===== config.mk =====
export PLATFORM = ihp-sg13g2
export DESIGN_NAME = mem_arbiter
export DESIGN_NICKNAME = d
export VERILOG_FILES = /design/src/rtl/mem_arbiter.sv
export SDC_FILE = /design/constraint.sdc
export NUM_CORES = 1
export LEC_CHECK = 0
export BUFFER_PORTS_ARGS = -buffer_cell sg13g2_buf_2
export CORE_ASPECT_RATIO = 1.5
export CORE_MARGIN = 20
export CORE_UTILIZATION = 33
export CTS_CLUSTER_SIZE = 8
export DETAILED_ROUTE_END_ITERATION = 7
export PLACE_DENSITY = 0.88
export SETUP_SLACK_MARGIN = 0.05
export SYNTH_ARGS = -nofsm -noshare
export SYNTH_HDL_FRONTEND = slang
export SYNTH_SLANG_ARGS = --single-unit

===== constraint.sdc =====
create_clock -name CLK -period 1.3 [get_ports CLK]
set_input_delay 0.39 -clock CLK [delete_from_list [all_inputs] [get_ports CLK]]
set_output_delay 0.39 -clock CLK [all_outputs]
set_load 0.005 [all_outputs]

===== src/rtl/mem_arbiter.sv =====
`default_nettype none
// ============================================================================
// Module   : mem_arbiter
// Purpose  : Arbitrates icache/dcache accesses onto one RAM port, dcache first
//            with a starvation cap, error/timeout abort and a sticky error flag.
// Revision : 1.0
// ============================================================================
module mem_arbiter #(
    parameter int STARVE_LIM = 4,
    parameter int TIMEOUT    = 255
) (
    input  logic        CLK,
    input  logic        nRST,
    input  logic        iREN,
    input  logic [31:0] iaddr,
    input  logic        dREN,
    input  logic        dWEN,
    input  logic [31:0] daddr,
    input  logic [31:0] dstore,
    output logic        iwait,
    output logic        dwait,
    output logic [31:0] iload,
    output logic [31:0] dload,
    output logic        ramREN,
    output logic        ramWEN,
    output logic [31:0] ramaddr,
    output logic [31:0] ramstore,
    input  logic [31:0] ramload,
    input  logic [1:0]  ramstate,
    output logic        memerr
);

    localparam int CW = (STARVE_LIM < 1) ? 1 : $clog2(STARVE_LIM + 1);
    localparam logic [CW-1:0] c_starve_lim = CW'(STARVE_LIM);
    localparam logic [8:0]    c_timeout    = 9'(TIMEOUT);
    localparam logic [1:0]    c_rs_access  = 2'd2;
    localparam logic [1:0]    c_rs_error   = 2'd3;

    typedef enum logic [1:0] {
        IDLE   = 2'd0,
        SERV_D = 2'd1,
        SERV_I = 2'd2
    } state_t;

    state_t        state_q, state_d;
    logic [CW-1:0] dcnt_q, dcnt_d;
    logic [8:0]    tcnt_q, tcnt_d;
    logic          memerr_q, memerr_d;

    logic          w_dreq;
    logic          w_starving;
    logic          w_req_granted;
    logic [8:0]    w_tnext;

    assign w_dreq     = dREN | dWEN;
    assign w_starving = (dcnt_q == c_starve_lim) && iREN;
    assign w_tnext    = tcnt_q + 9'd1;

    assign iload  = ramload;
    assign dload  = ramload;
    assign memerr = memerr_q;

    always_ff @(posedge CLK or negedge nRST) begin
        if (!nRST) begin
            state_q  <= IDLE;
            dcnt_q   <= '0;
            tcnt_q   <= '0;
            memerr_q <= 1'b0;
        end else begin
            state_q  <= state_d;
            dcnt_q   <= dcnt_d;
            tcnt_q   <= tcnt_d;
            memerr_q <= memerr_d;
        end
    end

    always_comb begin
        state_d       = state_q;
        dcnt_d        = dcnt_q;
        tcnt_d        = tcnt_q;
        memerr_d      = memerr_q;
        ramREN        = 1'b0;
        ramWEN        = 1'b0;
        ramaddr       = '0;
        ramstore      = '0;
        iwait         = 1'b1;
        dwait         = 1'b1;
        w_req_granted = 1'b0;

        case (state_q)
            IDLE: begin
                tcnt_d = '0;
                if (w_dreq && !w_starving) begin
                    state_d = SERV_D;
                    if (!iREN)
                        dcnt_d = '0;
                    else if (dcnt_q != c_starve_lim)
                        dcnt_d = dcnt_q + CW'(1);
                end else if (iREN) begin
                    state_d = SERV_I;
                    dcnt_d  = '0;
                end
            end
            SERV_D: begin
                ramaddr       = daddr;
                ramstore      = dstore;
                ramWEN        = dWEN;
                ramREN        = dREN & ~dWEN;
                w_req_granted = w_dreq;
            end
            SERV_I: begin
                ramaddr       = iaddr;
                ramREN        = 1'b1;
                w_req_granted = iREN;
            end
            default: state_d = IDLE;
        endcase

        // A dropped request abandons the access silently; otherwise the RAM
        // status decides between completion, error abort and timeout.
        if (state_q == SERV_D || state_q == SERV_I) begin
            if (!w_req_granted) begin
                state_d = IDLE;
            end else if (ramstate == c_rs_access) begin
                state_d = IDLE;
                if (state_q == SERV_D)
                    dwait = 1'b0;
                else
                    iwait = 1'b0;
            end else if (ramstate == c_rs_error) begin
                memerr_d = 1'b1;
                state_d  = IDLE;
            end else begin
                tcnt_d = w_tnext;
                if (w_tnext == c_timeout) begin
                    memerr_d = 1'b1;
                    state_d  = IDLE;
                end
            end
        end
    end

endmodule
`default_nettype wire


== After elaboration in Yosys (flattened, before gate mapping) ==
Cells that the tools add are included.

* Register bits: 15
* Logic and storage cells: 60
* Output and inout port bits: 133

* Bitwise gates (word level): 4
* Add/sub/neg operators: 2
* Reduce and logical (&&, ||, !) cells: 10
* Equality and inequality tests: 8
* Multiplexer cells: 32

{| class="wikitable"
|+ Operators by type and width
! kind !! number
|-
| $pmux 32 s2 || 1
|-
| $mux 9 || 5
|-
| $mux 32 || 1
|-
| $mux 2 || 7
|-
| $mux 3 || 4
|-
| $mux 1 || 11
|-
| $add 9x1->9 const B || 1
|-
| $eq 9x8->1 const B || 1
|-
| $eq 2x2->1 const B || 3
|-
| $pmux 1 s2 || 2
|-
| $pmux 2 s2 || 1
|-
| $reduce_and 4->1 || 1
|-
| $reduce_bool 2->1 || 2
|-
| $add 3x1->3 const B || 1
|-
| $eq 3x3->1 const B || 1
|-
| $ne 3x2->1 const B || 1
|-
| $ne 3x3->1 const B || 1
|-
| $reduce_and 3->1 || 1
|-
| $eq 2x1->1 const B || 1
|-
| $logic_and 1x1->1 || 2
|-
| $logic_not 2->1 || 1
|-
| $not 1->1 || 2
|-
| $reduce_or 2->1 || 1
|-
| $and 1x1->1 || 1
|-
| 3 further kinds || 3
|}

== Longest topological paths before layout ==
Gate-level depths: netlist of the first run.

* Word-level depth: 11
* Depth in mapped cells: 5
* Gate-level depth less buffers: 4

== Worst setup path before layout of the first run ==
Ideal clock, no wire load.

* Path kind: register to output
* Start: register state_q[0]
* End: output port ramREN
* Slack: 0.092 ns
* Data required time: 0.910 ns
* Stages on the path, launching flop included: 5
* Arrival time: 0.818 ns
* Buffers on the path: 2
* Cells stage by stage: dfrbpq_1 > nor2b_2 > buf_1 > buf_1 > a21o_1

* Longest elaborated chain between the ends: 2

{| class="wikitable"
|+ Ends and longest elaborated chain
! element !! line !! RTL
|-
| start, declared || 45 || <nowiki>state_t state_q, state_d;</nowiki>
|-
| start signal, assigned || 70 || <nowiki>state_q <= state_d;</nowiki>
|-
| $eq 2x2->1 / $eq 2x1->1 (equally long branches) || 90 || <nowiki>case (state_q)</nowiki>
|-
| $pmux 1 s2 * || 90 ||
|-
| end, declared || 24 || <nowiki>output logic ramREN,</nowiki>
|}

Mark *: on every way between the ends. The rest lies on a longest branch, timed or not.

== Worst setup path after layout of the first run ==
* Start: register state_q[0]
* End: output port ramaddr[13]

* Longest elaborated chain between the ends: 2

{| class="wikitable"
|+ Ends and longest elaborated chain
! element !! line !! RTL
|-
| $eq 2x2->1 / $eq 2x1->1 (equally long branches) || 90 ||
|-
| $pmux 32 s2 * || 90 ||
|-
| end, declared || 26 || <nowiki>output logic [31:0] ramaddr,</nowiki>
|}

Marks and branches as above.

==> impl_metrics.py, run 1 <==
metrics = {
    "status": {
        "status": "complete, but fails checks",
        "violations": "negative setup slack",
    },
    "timing": {
        "min_period_ps": 1370,
        "whs_ps": 285,
        "slew_violations": 0,
        "rsz0062_at_grt": "true",
        "skew_ps": 2.18,
        "fin_crit_sh_pct": 105,
        "max_slew_margin_pct": 87.4,
        "hold_viol_final": 0,
        "drv_fanout": 0,
        "fmax_mhz": 732,
        "setup_tns_ps": -2550,
        "setup_viol": 65,
        "layout_setup_ws_ps": -65.9,
        "tightest_slew_ps": 315,
    },
    "floorplanning": {
        "die_h_um": 156,
        "core-area_um2": 8420,
        "n_tap_cell": 0,
        "row_count": 29,
        "ioPinCount": 268,
        "die-area_um2": 18300,
        "start_util_pct": 35.0,
        "die_w_um": 117,
    },
    "critical_path": {
        "worstReg2RegStart": "state_q[0]$_DFF_PN0_",
        "reg2reg_depth": 10,
        "worst_path_largest_cell_delay_ps": 190,
        "worstSetupStartpoint": "state_q[0]$_DFF_PN0_",
        "critPathArrivalTime_ps": 980,
        "start_kind": "register",
        "r2r_end": "tcnt_q[5]$_DFF_PN0_",
        "end_kind": "output port",
        "path_cells": "nor2b_2, buf_2, buf_8, a22oi_1, inv_1, buf_2",
        "required_ps": 910,
        "path_max_fanout": 6,
        "crit_end": "ramaddr[13]",
        "path_class": "register to output port",
        "r2r_slack_ps": 0,
        "critical-path-slowest-cell": "nor2b_2",
        "critPathMostFrequentCell": "buf_2",
    },
    "pwr": {
        "power_frac_clock_pct": 7.8,
        "leakage_nw": 275,
        "pwr_density_cell_nw_per_um2": 691,
        "power.switching_w": 0.00109,
        "sequentialPowerShare_pct": 23.2,
        "p_sw_share_pct": 33.2,
        "p_total_w": 0.00328,
        "peakVddDrop_uv": 10100,
        "intPower_w": 0.00219,
        "power_frac_comb_pct": 68.9,
    },
    "routing": {
        "route.detailed.drc": 0,
        "drtIter0Drc": 193,
        "antenna_left": 0,
        "num_vias": 2310,
        "wl_mm": 12.7,
        "firstDrtPassIters": 4,
        "viasPerCell": 5.50,
        "wl_per_cell_um": 30.3,
    },
    "logic_synthesis": {
        "synthDistinctLibCells": 25,
        "ys_warn_count": 1,
        "yosysMostFrequentCell": "buf_1",
        "synthTopCellsByArea": "dfrbpq_1, buf_1, a22oi_1",
        "synth_area_leader_cell": "dfrbpq_1",
        "syn_area_per_cell_um2": 10.8,
        "yosysTopAreaCellShare_pct": 24.9,
        "syn_area_um2": 2950,
        "synth-seq-cells": 15,
        "synth_flop_cell": "dfrbpq_1",
        "syn_nets": 408,
        "syn_inst": 273,
        "synth_seq_area_share_pct": 24.9,
        "synth_commonest_cells": "buf_1, inv_1, a22oi_1, and2_1, dfrbpq_1",
    },
    "cells_and_area": {
        "diodes": 0,
        "area_growth_pct": 60.9,
        "fin_util_pct": 56.4,
        "design_area_um2": 4750,
        "drive_gt1_share_pct": 49.0,
        "final_nets": 556,
    },
    "place": {
        "port_buffers": 171,
        "gp_congestion": 0.675,
        "dp_hpwl_mm": 10.7,
        "postPlaceCellArea_um2": 4210,
    },
    "clock_tree": {
        "htreeDepth": 2,
        "cts_tree": "done",
        "cts_buffers": 5,
        "clockRootBuffer": "buf_4",
        "cts_num_sinks": 15,
        "clkLatencyLatePin_ps": 180,
        "cts_max_path_buffers": 2,
        "path_clk_slew_ps": 40,
        "hold_buffers": 0,
    },
    "worst_hold_path": {
        "hp-class": "register to register",
    },
    "grt": {
        "grtUsageTotal_pct": 8.66,
        "grt_max_degree": 9,
        "antenna_found_initial": 0,
        "grt_pass1_wl_mm": 16.9,
        "grt_pass1_vias": 2050,
        "overflow": 0,
    },
    "run": {
        "cap_violations": 0,
    },
}
-- through the flow --
step	worst slack (ps)	cells
final	-65.9	420
after global routing	-120	420
after CTS	-57.9	414
after detailed placement	14.4	395
after global placement	61.8	395
after floorplan	92.5	273
-- repair_timing --
item / CTS / global route
pin swaps: 40 / 23
setup buffers: 13 / 9
cloned: 0 / 0
hold endpoints to repair: 0 / 0
gates resized for setup: 28 / 8
setup endpoints to repair: 67 / 74
-- worst min-delay path by stage --
stage / endpoint / slack [ps] / startpoint / cells after the start
3_5_place_dp: memerr$_DFFE_PN0P_ / 280 / memerr$_DFFE_PN0P_ / 1
3_3_place_gp: memerr$_DFFE_PN0P_ / 280 / memerr$_DFFE_PN0P_ / 1
2_1_floorplan: memerr$_DFFE_PN0P_ / 270 / memerr$_DFFE_PN0P_ / 1
4_1_cts: memerr$_DFFE_PN0P_ / 290 / memerr$_DFFE_PN0P_ / 1
6_report: memerr$_DFFE_PN0P_ / 290 / memerr$_DFFE_PN0P_ / 1
5_1_grt: memerr$_DFFE_PN0P_ / 300 / memerr$_DFFE_PN0P_ / 1
-- cells by family after synthesis --
kind of cell,share of synthesized area [%]
AOI/OAI and AO/OA,19.5
buffers and inverters,26.1
DFF,24.9
muxes,4.31
and+or+nand+nor,25.2
-- registers in the layout, indices dropped and copies added (netlist names) --
register / count
tcnt_q: 9
dcnt_q: 3
state_q: 2
memerr: 1
-- per-layer routing --
layer	track usage, %	routed length [µm]	share of wire [%]
Metal5	0	0	0
Metal4	0.976	915	7.2
Metal3	12.4	5390	42
Metal2	22.8	6420	50
-- critical path: cells and delay by family, from the launching register on --
kind,cells,cell delay [ps]
DFF,1,180
AOI/OAI and AO/OA,1,80
and+or+nand+nor,1,190
buffers and inverters,4,340
-- power groups by stage --
stage | combinational (W) | clock (W) | sequential (W)
2_1_floorplan | 0.000776 | 0 | 0.000763
3_3_place_gp | 0.00159 | 0 | 0.000761
4_1_cts | 0.00213 | 0.000259 | 0.000758
5_1_grt | 0.00241 | 0.000279 | 0.000767
6_report | 0.00226 | 0.000257 | 0.000762
3_5_place_dp | 0.00162 | 0 | 0.000765
-- cell usage in the layout, fill, tap and decap left out --
| master | n |
|---|---|
| nor3_1 | 2 |
| nor2b_2 | 2 |
| nand4_1 | 3 |
| a21oi_1 | 6 |
| and2_1 | 33 |
| buf_2 | 183 |
| o21ai_1 | 5 |
| nor3_2 | 2 |
| a21o_1 | 8 |
| nand3b_1 | 2 |
| or4_1 | 1 |
| nor2_1 | 11 |
| a221oi_1 | 1 |
| inv_1 | 41 |
| mux2_1 | 7 |
| nand2_1 | 6 |
| nand3_1 | 3 |
| nand2_2 | 1 |
| buf_8 | 7 |
| nor4_1 | 1 |
| nand2b_1 | 7 |
| buf_4 | 5 |
| buf_1 | 21 |
| dfrbpq_1 | 15 |
| a22oi_1 | 33 |
| or3_1 | 1 |
| or2_1 | 2 |
| buf_16 | 6 |
| nor2b_1 | 4 |
| and3_1 | 1 |
-- area by class of cell --
class                      instances  area, µm²
clock inverter                     1       5.44
sequential                        15        735
multi-input combinational        142       1470
inverter                          40        218
fill                             460       3670
clock buffer                       5       72.6
timing repair buffer             217       2250
Power figures use the tool's default switching activity.
==> run 2, diff against run 1 <==
Settings changed: TNS_END_PERCENT set to 5.
==> run 2 against run 1 <==
Against the previous run: the flow still finishes with violations (negative setup slack); critical endpoint unchanged; sequential share of layout area rose by 0.77 points; utilization decreased by 2.7 points; routed wire length is 5.1% lower; hold slack got worse by 0.59 ps; via count down 3.7%; register-to-register slack improved by 140 ps.
==> impl_metrics.py, run 2 (synthesis gave the netlist of run 1 again) <==
metrics = {
    "timing": {
        "hold_viol_final": 0,
        "whs_ps": 285,
        "slew_violations": 0,
        "layout_setup_ws_ps": -59.9,
        "setup_viol": 64,
        "min_period_ps": 1360,
        "max_slew_margin_pct": 87.9,
        "tightest_slew_ps": 302,
        "fmax_mhz": 735,
        "fin_crit_sh_pct": 105,
        "drv_fanout": 0,
        "skew_ps": 1.11,
        "rsz0062_at_grt": "true",
    },
    "pwr": {
        "power_frac_comb_pct": 66.2,
        "p_total_w": 0.00300,
        "leakage_nw": 285,
        "p_sw_share_pct": 33.7,
        "power.switching_w": 0.00101,
        "peakVddDrop_uv": 10300,
        "pwr_density_cell_nw_per_um2": 663,
        "sequentialPowerShare_pct": 25.3,
        "power_frac_clock_pct": 8.5,
        "intPower_w": 0.00199,
    },
    "cells_and_area": {
        "area_growth_pct": 53.3,
        "final_nets": 544,
        "reg_top3": "tcnt_q: 9 flops, dcnt_q: 3 flops, state_q: 2 flops",
        "final_cell_mix": "buf_2, inv_1, a22oi_1, and2_1, dfrbpq_1",
        "regArea_um2": 735,
        "fillerInstances": 476,
        "top_register": "tcnt_q",
        "diodes": 0,
        "fin_util_pct": 53.7,
        "drive_gt1_share_pct": 49.0,
        "layout_commonest_cell": "buf_2",
        "multi_input_area_um2": 1450,
        "largest_register_ffs": 9,
    },
    "grt": {
        "grt_max_degree": 9,
        "antenna_found_initial": 0,
        "overflow": 0,
        "grtUsageTotal_pct": 8.48,
        "grt_pass1_wl_mm": 16.5,
        "grt_pass1_vias": 2013,
    },
    "status": {
        "status": "complete, but fails checks",
        "violations": "negative setup slack",
    },
    "floorplanning": {
        "n_tap_cell": 0,
        "start_util_pct": 35.0,
        "die_h_um": 156,
        "ioPinCount": 268,
        "core-area_um2": 8420,
        "row_count": 29,
        "die_w_um": 117,
        "die-area_um2": 18300,
    },
    "routing": {
        "wl_metal4_um": 838,
        "viasPerCell": 5.45,
        "wl_metal2_mm": 6.03,
        "antenna_left": 0,
        "route.detailed.drc": 0,
        "num_vias": 2224,
        "wl_metal3_mm": 5.22,
        "firstDrtPassIters": 4,
        "wl_per_cell_um": 29.6,
        "drtIter0Drc": 167,
        "wl_mm": 12.1,
        "routed.top_layer": "Metal4",
    },
    "clock_tree": {
        "cts_tree": "done",
        "clkLatencyLatePin_ps": 180,
        "cts_max_path_buffers": 2,
        "cts_num_sinks": 15,
        "htreeDepth": 2,
        "cts_buffers": 5,
        "clockRootBuffer": "buf_4",
        "path_clk_slew_ps": 30,
    },
    "critical_path": {
        "path_cells": "nor2b_2, buf_2, buf_8, a22oi_1, inv_1, buf_2",
        "worst_path_largest_cell_delay_ps": 190,
        "critPathMostFrequentCell": "buf_2",
        "critPathArrivalTime_ps": 970,
        "path_max_fanout": 6,
        "path_class": "register to output port",
        "required_ps": 910,
        "critical-path-slowest-cell": "nor2b_2",
        "start_kind": "register",
        "end_kind": "output port",
        "cp.buffers_inverters": 4,
        "cp_top_family": "buffers and inverters",
    },
    "place": {
        "dp_hpwl_mm": 10.7,
        "gp_congestion": 0.675,
        "port_buffers": 171,
    },
    "worst_hold_path": {
        "hp-class": "register to register",
    },
    "run": {
        "cap_violations": 0,
    },
}
## run 2: cell types whose count changed in the layout (fill, tap and decap cells not counted), sizes merged
| cell | delta |
|---|---|
| buf | -12 |
## run 2: what timing repair did
| item | in CTS | in global routing |
|---|---|---|
| pin swaps | 39 | 10 |
| setup endpoints to repair | 67 | 70 |
| setup buffers | 6 | 1 |
| cloned | 0 | 0 |
| gates resized for setup | 25 | 1 |
| hold buffers | 0 | 0 |
## run 2: through the flow
step	TNS, ps	worst slack, ps	cells	instance area, µm²
after floorplan	0	92.5	273	2950
after global placement	0	61.8	395	4210
after detailed placement	0	14.4	395	4210
after CTS	-1850	-57.9	407	4510
after global routing	-5900	-119	408	4520
final	-1780	-59.9	408	4520
## run 2: final timing paths
path | to | cells after the start | from | slack, ps
max in group asynchronous | state_q[1]$_DFF_PN0_ | 2 | nRST | 630
worst min register to register | memerr$_DFFE_PN0P_ | 1 | memerr$_DFFE_PN0P_ | 280
min in group asynchronous | dcnt_q[2]$_DFFE_PN0P_ | 1 | nRST | 430
worst max register to register | tcnt_q[4]$_DFF_PN0_ | 5 | state_q[1]$_DFF_PN0_ | 140
worst min-delay path | memerr$_DFFE_PN0P_ | 1 | memerr$_DFFE_PN0P_ | 280
worst max-delay path | ramaddr[13] | 6 | state_q[0]$_DFF_PN0_ | -60
## run 2: final cells by class
type,count,area share [%]
sequential,15,16.3
timing repair buffer,205,45.1
inverter,40,4.82
clock inverter,1,0.120
clock buffer,5,1.61
multi-input combinational,142,32.1
## run 2: power by group through the flow
stage               registers [W]  clock network, W  logic (W)
floorplan                0.000763                 0   0.000776
global placement         0.000761                 0    0.00159
detailed placement       0.000765                 0    0.00162
CTS                      0.000758          0.000259    0.00196
global route             0.000765          0.000279    0.00213
finish                   0.000759          0.000254    0.00198
## run 2: layer usage
| layer | global-route usage, % | up-vias |
|---|---|---|
| Metal1 | - | 1113 |
| Metal2 | 22.4 | 997 |
| Metal3 | 12.2 | 114 |
| Metal4 | 0.792 | 0 |
| Metal5 | 0 | - |
==> run 3, diff against run 2 <==
Settings changed: CAP_MARGIN set to 10.
Clock period 1.3 ns to 1.5 ns, I/O delays scaled along.
==> run 3 against run 2 <==
Against the previous run: the run now ends clean; combinational power decreased by 23%; die area is the same; clock skew grew 2.3 ps; clock power shrank 13%; via count shrank 0.40%; sequential cell count unchanged; critical path type unchanged; sequential share of layout area grew 0.62 points; utilization fell by 1.8 points; final cell count down 1.2%; hold slack better by 2.1 ps; count of clock-buffer cells in the layout stayed put.
==> impl_metrics.py, run 3 (synthesis gave the netlist of run 1 again) <==
metrics = {
    "status": {
        "status": "complete, no violations",
    },
    "cells_and_area": {
        "drive_gt1_share_pct": 48.6,
        "multi_input_area_um2": 1450,
        "final_nets": 539,
        "fin_cells": 403,
        "top_register": "tcnt_q",
        "diodes": 0,
        "design_area_um2": 4370,
        "regArea_um2": 737,
        "area_growth_pct": 48.0,
        "largest_register_ffs": 9,
        "fillerInstances": 491,
        "final_cell_mix": "buf_2, inv_1, a22oi_1, and2_1, dfrbpq_1",
        "layout_commonest_cell": "buf_2",
        "reg_top3": "tcnt_q: 9 flops, dcnt_q: 3 flops, state_q: 2 flops",
    },
    "floorplanning": {
        "die_w_um": 117,
        "die-area_um2": 18300,
        "row_count": 29,
        "n_tap_cell": 0,
        "die_h_um": 156,
        "start_util_pct": 35.0,
        "core-area_um2": 8420,
        "ioPinCount": 268,
    },
    "clock_tree": {
        "clockRootBuffer": "buf_4",
        "path_clk_slew_ps": 40,
        "cts_tree": "done",
        "cts_num_sinks": 15,
        "cts_buffers": 5,
        "cts_max_path_buffers": 2,
        "htreeDepth": 2,
        "hold_buffers": 0,
        "clkLatencyLatePin_ps": 180,
    },
    "critical_path": {
        "path_max_fanout": 8,
        "required_ps": 1050,
        "path_class": "register to output port",
        "cp.buffers_inverters": 5,
        "start_kind": "register",
        "critPathArrivalTime_ps": 1000,
        "end_kind": "output port",
        "critPathMostFrequentCell": "buf_2",
        "worst_path_largest_cell_delay_ps": 200,
        "cp_top_family": "buffers and inverters",
        "path_cells": "nor2b_2, buf_8, buf_4, buf_2, a22oi_1, inv_1, buf_2",
        "critical-path-slowest-cell": "dfrbpq_1",
    },
    "routing": {
        "firstDrtPassIters": 4,
        "wl_metal2_mm": 6.02,
        "viasPerCell": 5.50,
        "wl_per_cell_um": 29.4,
        "num_vias": 2215,
        "drtIter0Drc": 156,
        "wl_mm": 11.8,
        "antenna_left": 0,
        "wl_metal3_mm": 5.19,
        "wl_metal4_um": 634,
        "route.detailed.drc": 0,
    },
    "place": {
        "dp_worst_setup_slack_ps": 126,
        "gp_congestion": 0.686,
        "port_buffers": 171,
        "postPlaceCellArea_um2": 4170,
        "dp_cells": 393,
        "dp_hpwl_mm": 10.6,
    },
    "pwr": {
        "leakage_nw": 287,
        "pwr_density_cell_nw_per_um2": 553,
        "p_total_w": 0.00242,
        "peakVddDrop_uv": 9480,
    },
    "timing": {
        "hold_viol_final": 0,
        "min_period_ps": 1450,
        "rsz0062_at_grt": "true",
        "max_slew_margin_pct": 86.4,
        "tightest_slew_ps": 342,
        "setup_tns_ps": 0,
        "fin_crit_sh_pct": 96.7,
        "slew_violations": 0,
        "fmax_mhz": 690,
        "setup_viol": 0,
        "drv_fanout": 0,
        "layout_setup_ws_ps": 49.8,
        "skew_ps": 3.42,
    },
    "worst_hold_path": {
        "hp-class": "register to register",
    },
    "grt": {
        "grt_max_degree": 9,
        "antenna_found_initial": 0,
        "grtUsageTotal_pct": 8.17,
        "overflow": 0,
        "grt_pass1_wl_mm": 15.8,
        "grt_pass1_vias": 1967,
    },
    "run": {
        "cap_violations": 0,
    },
}
-- run 3: cell type report --
class / count / share of cell area (%)
Clock buffer: 5 / 1.66
Clock inverter: 1 / 0.125
Inverter: 40 / 4.99
Multi-Input combinational cell: 142 / 33.2
Sequential cell: 15 / 16.9
Timing Repair Buffer: 200 / 43.2
-- run 3: worst register-to-register path: cells and delay by family (launching register included) --
| family | cells | stage delay (ps) |
|---|---|---|
| multiplexers | 1 | 140 |
| AND/OR/NAND/NOR | 2 | 320 |
| AO/OA/AOI/OAI | 1 | 200 |
| flip-flops | 1 | 190 |
| buffers and inverters | 2 | 250 |
-- run 3: per-layer routing --
| layer | up-vias | GRT usage [%] | share of wire [%] |
|---|---|---|---|
| Metal1 | 1099 | - | - |
| Metal2 | 1004 | 21.0 | 51 |
| Metal3 | 112 | 12.2 | 44 |
| Metal4 | 0 | 0.792 | 5.4 |
| Metal5 | - | 0 | 0 |
-- run 3: path summary, 6_finish.rpt --
check	from	to	slack, ps	cells after the start
max	state_q[0]$_DFF_PN0_	ramaddr[8]	50	7
min	memerr$_DFFE_PN0P_	memerr$_DFFE_PN0P_	290	1
max reg2reg	state_q[0]$_DFF_PN0_	tcnt_q[8]$_DFF_PN0_	290	6
min reg2reg	memerr$_DFFE_PN0P_	memerr$_DFFE_PN0P_	290	1
max in group asynchronous	nRST	tcnt_q[1]$_DFF_PN0_	790	2
min in group asynchronous	nRST	dcnt_q[2]$_DFFE_PN0P_	480	1
-- run 3: per-stage QoR --
stage                     utilization [%]  hold slack (ps)
after floorplan                         -              273
after global placement               49.5              276
after detailed placement             49.5              275
after CTS                            50.7              287
after global routing                 51.9              298
final                                51.9              287
-- run 3: repair_timing --
item	CTS	global route
gates cloned	0	0
setup endpoints to repair	47	54
hold endpoints to repair	0	0
setup buffers	0	4
resized for setup	8	13
-- run 3: where the power goes --
| part | switching, W | internal (W) | total, W |
|---|---|---|---|
| Sequential | 0.0000399 | 0.000622 | 0.000662 |
| Combinational | 0.000703 | 0.000830 | 0.00153 |
| Clock | 0.0000975 | 0.000124 | 0.000222 |
| Total | 0.000841 | 0.00158 | 0.00242 |
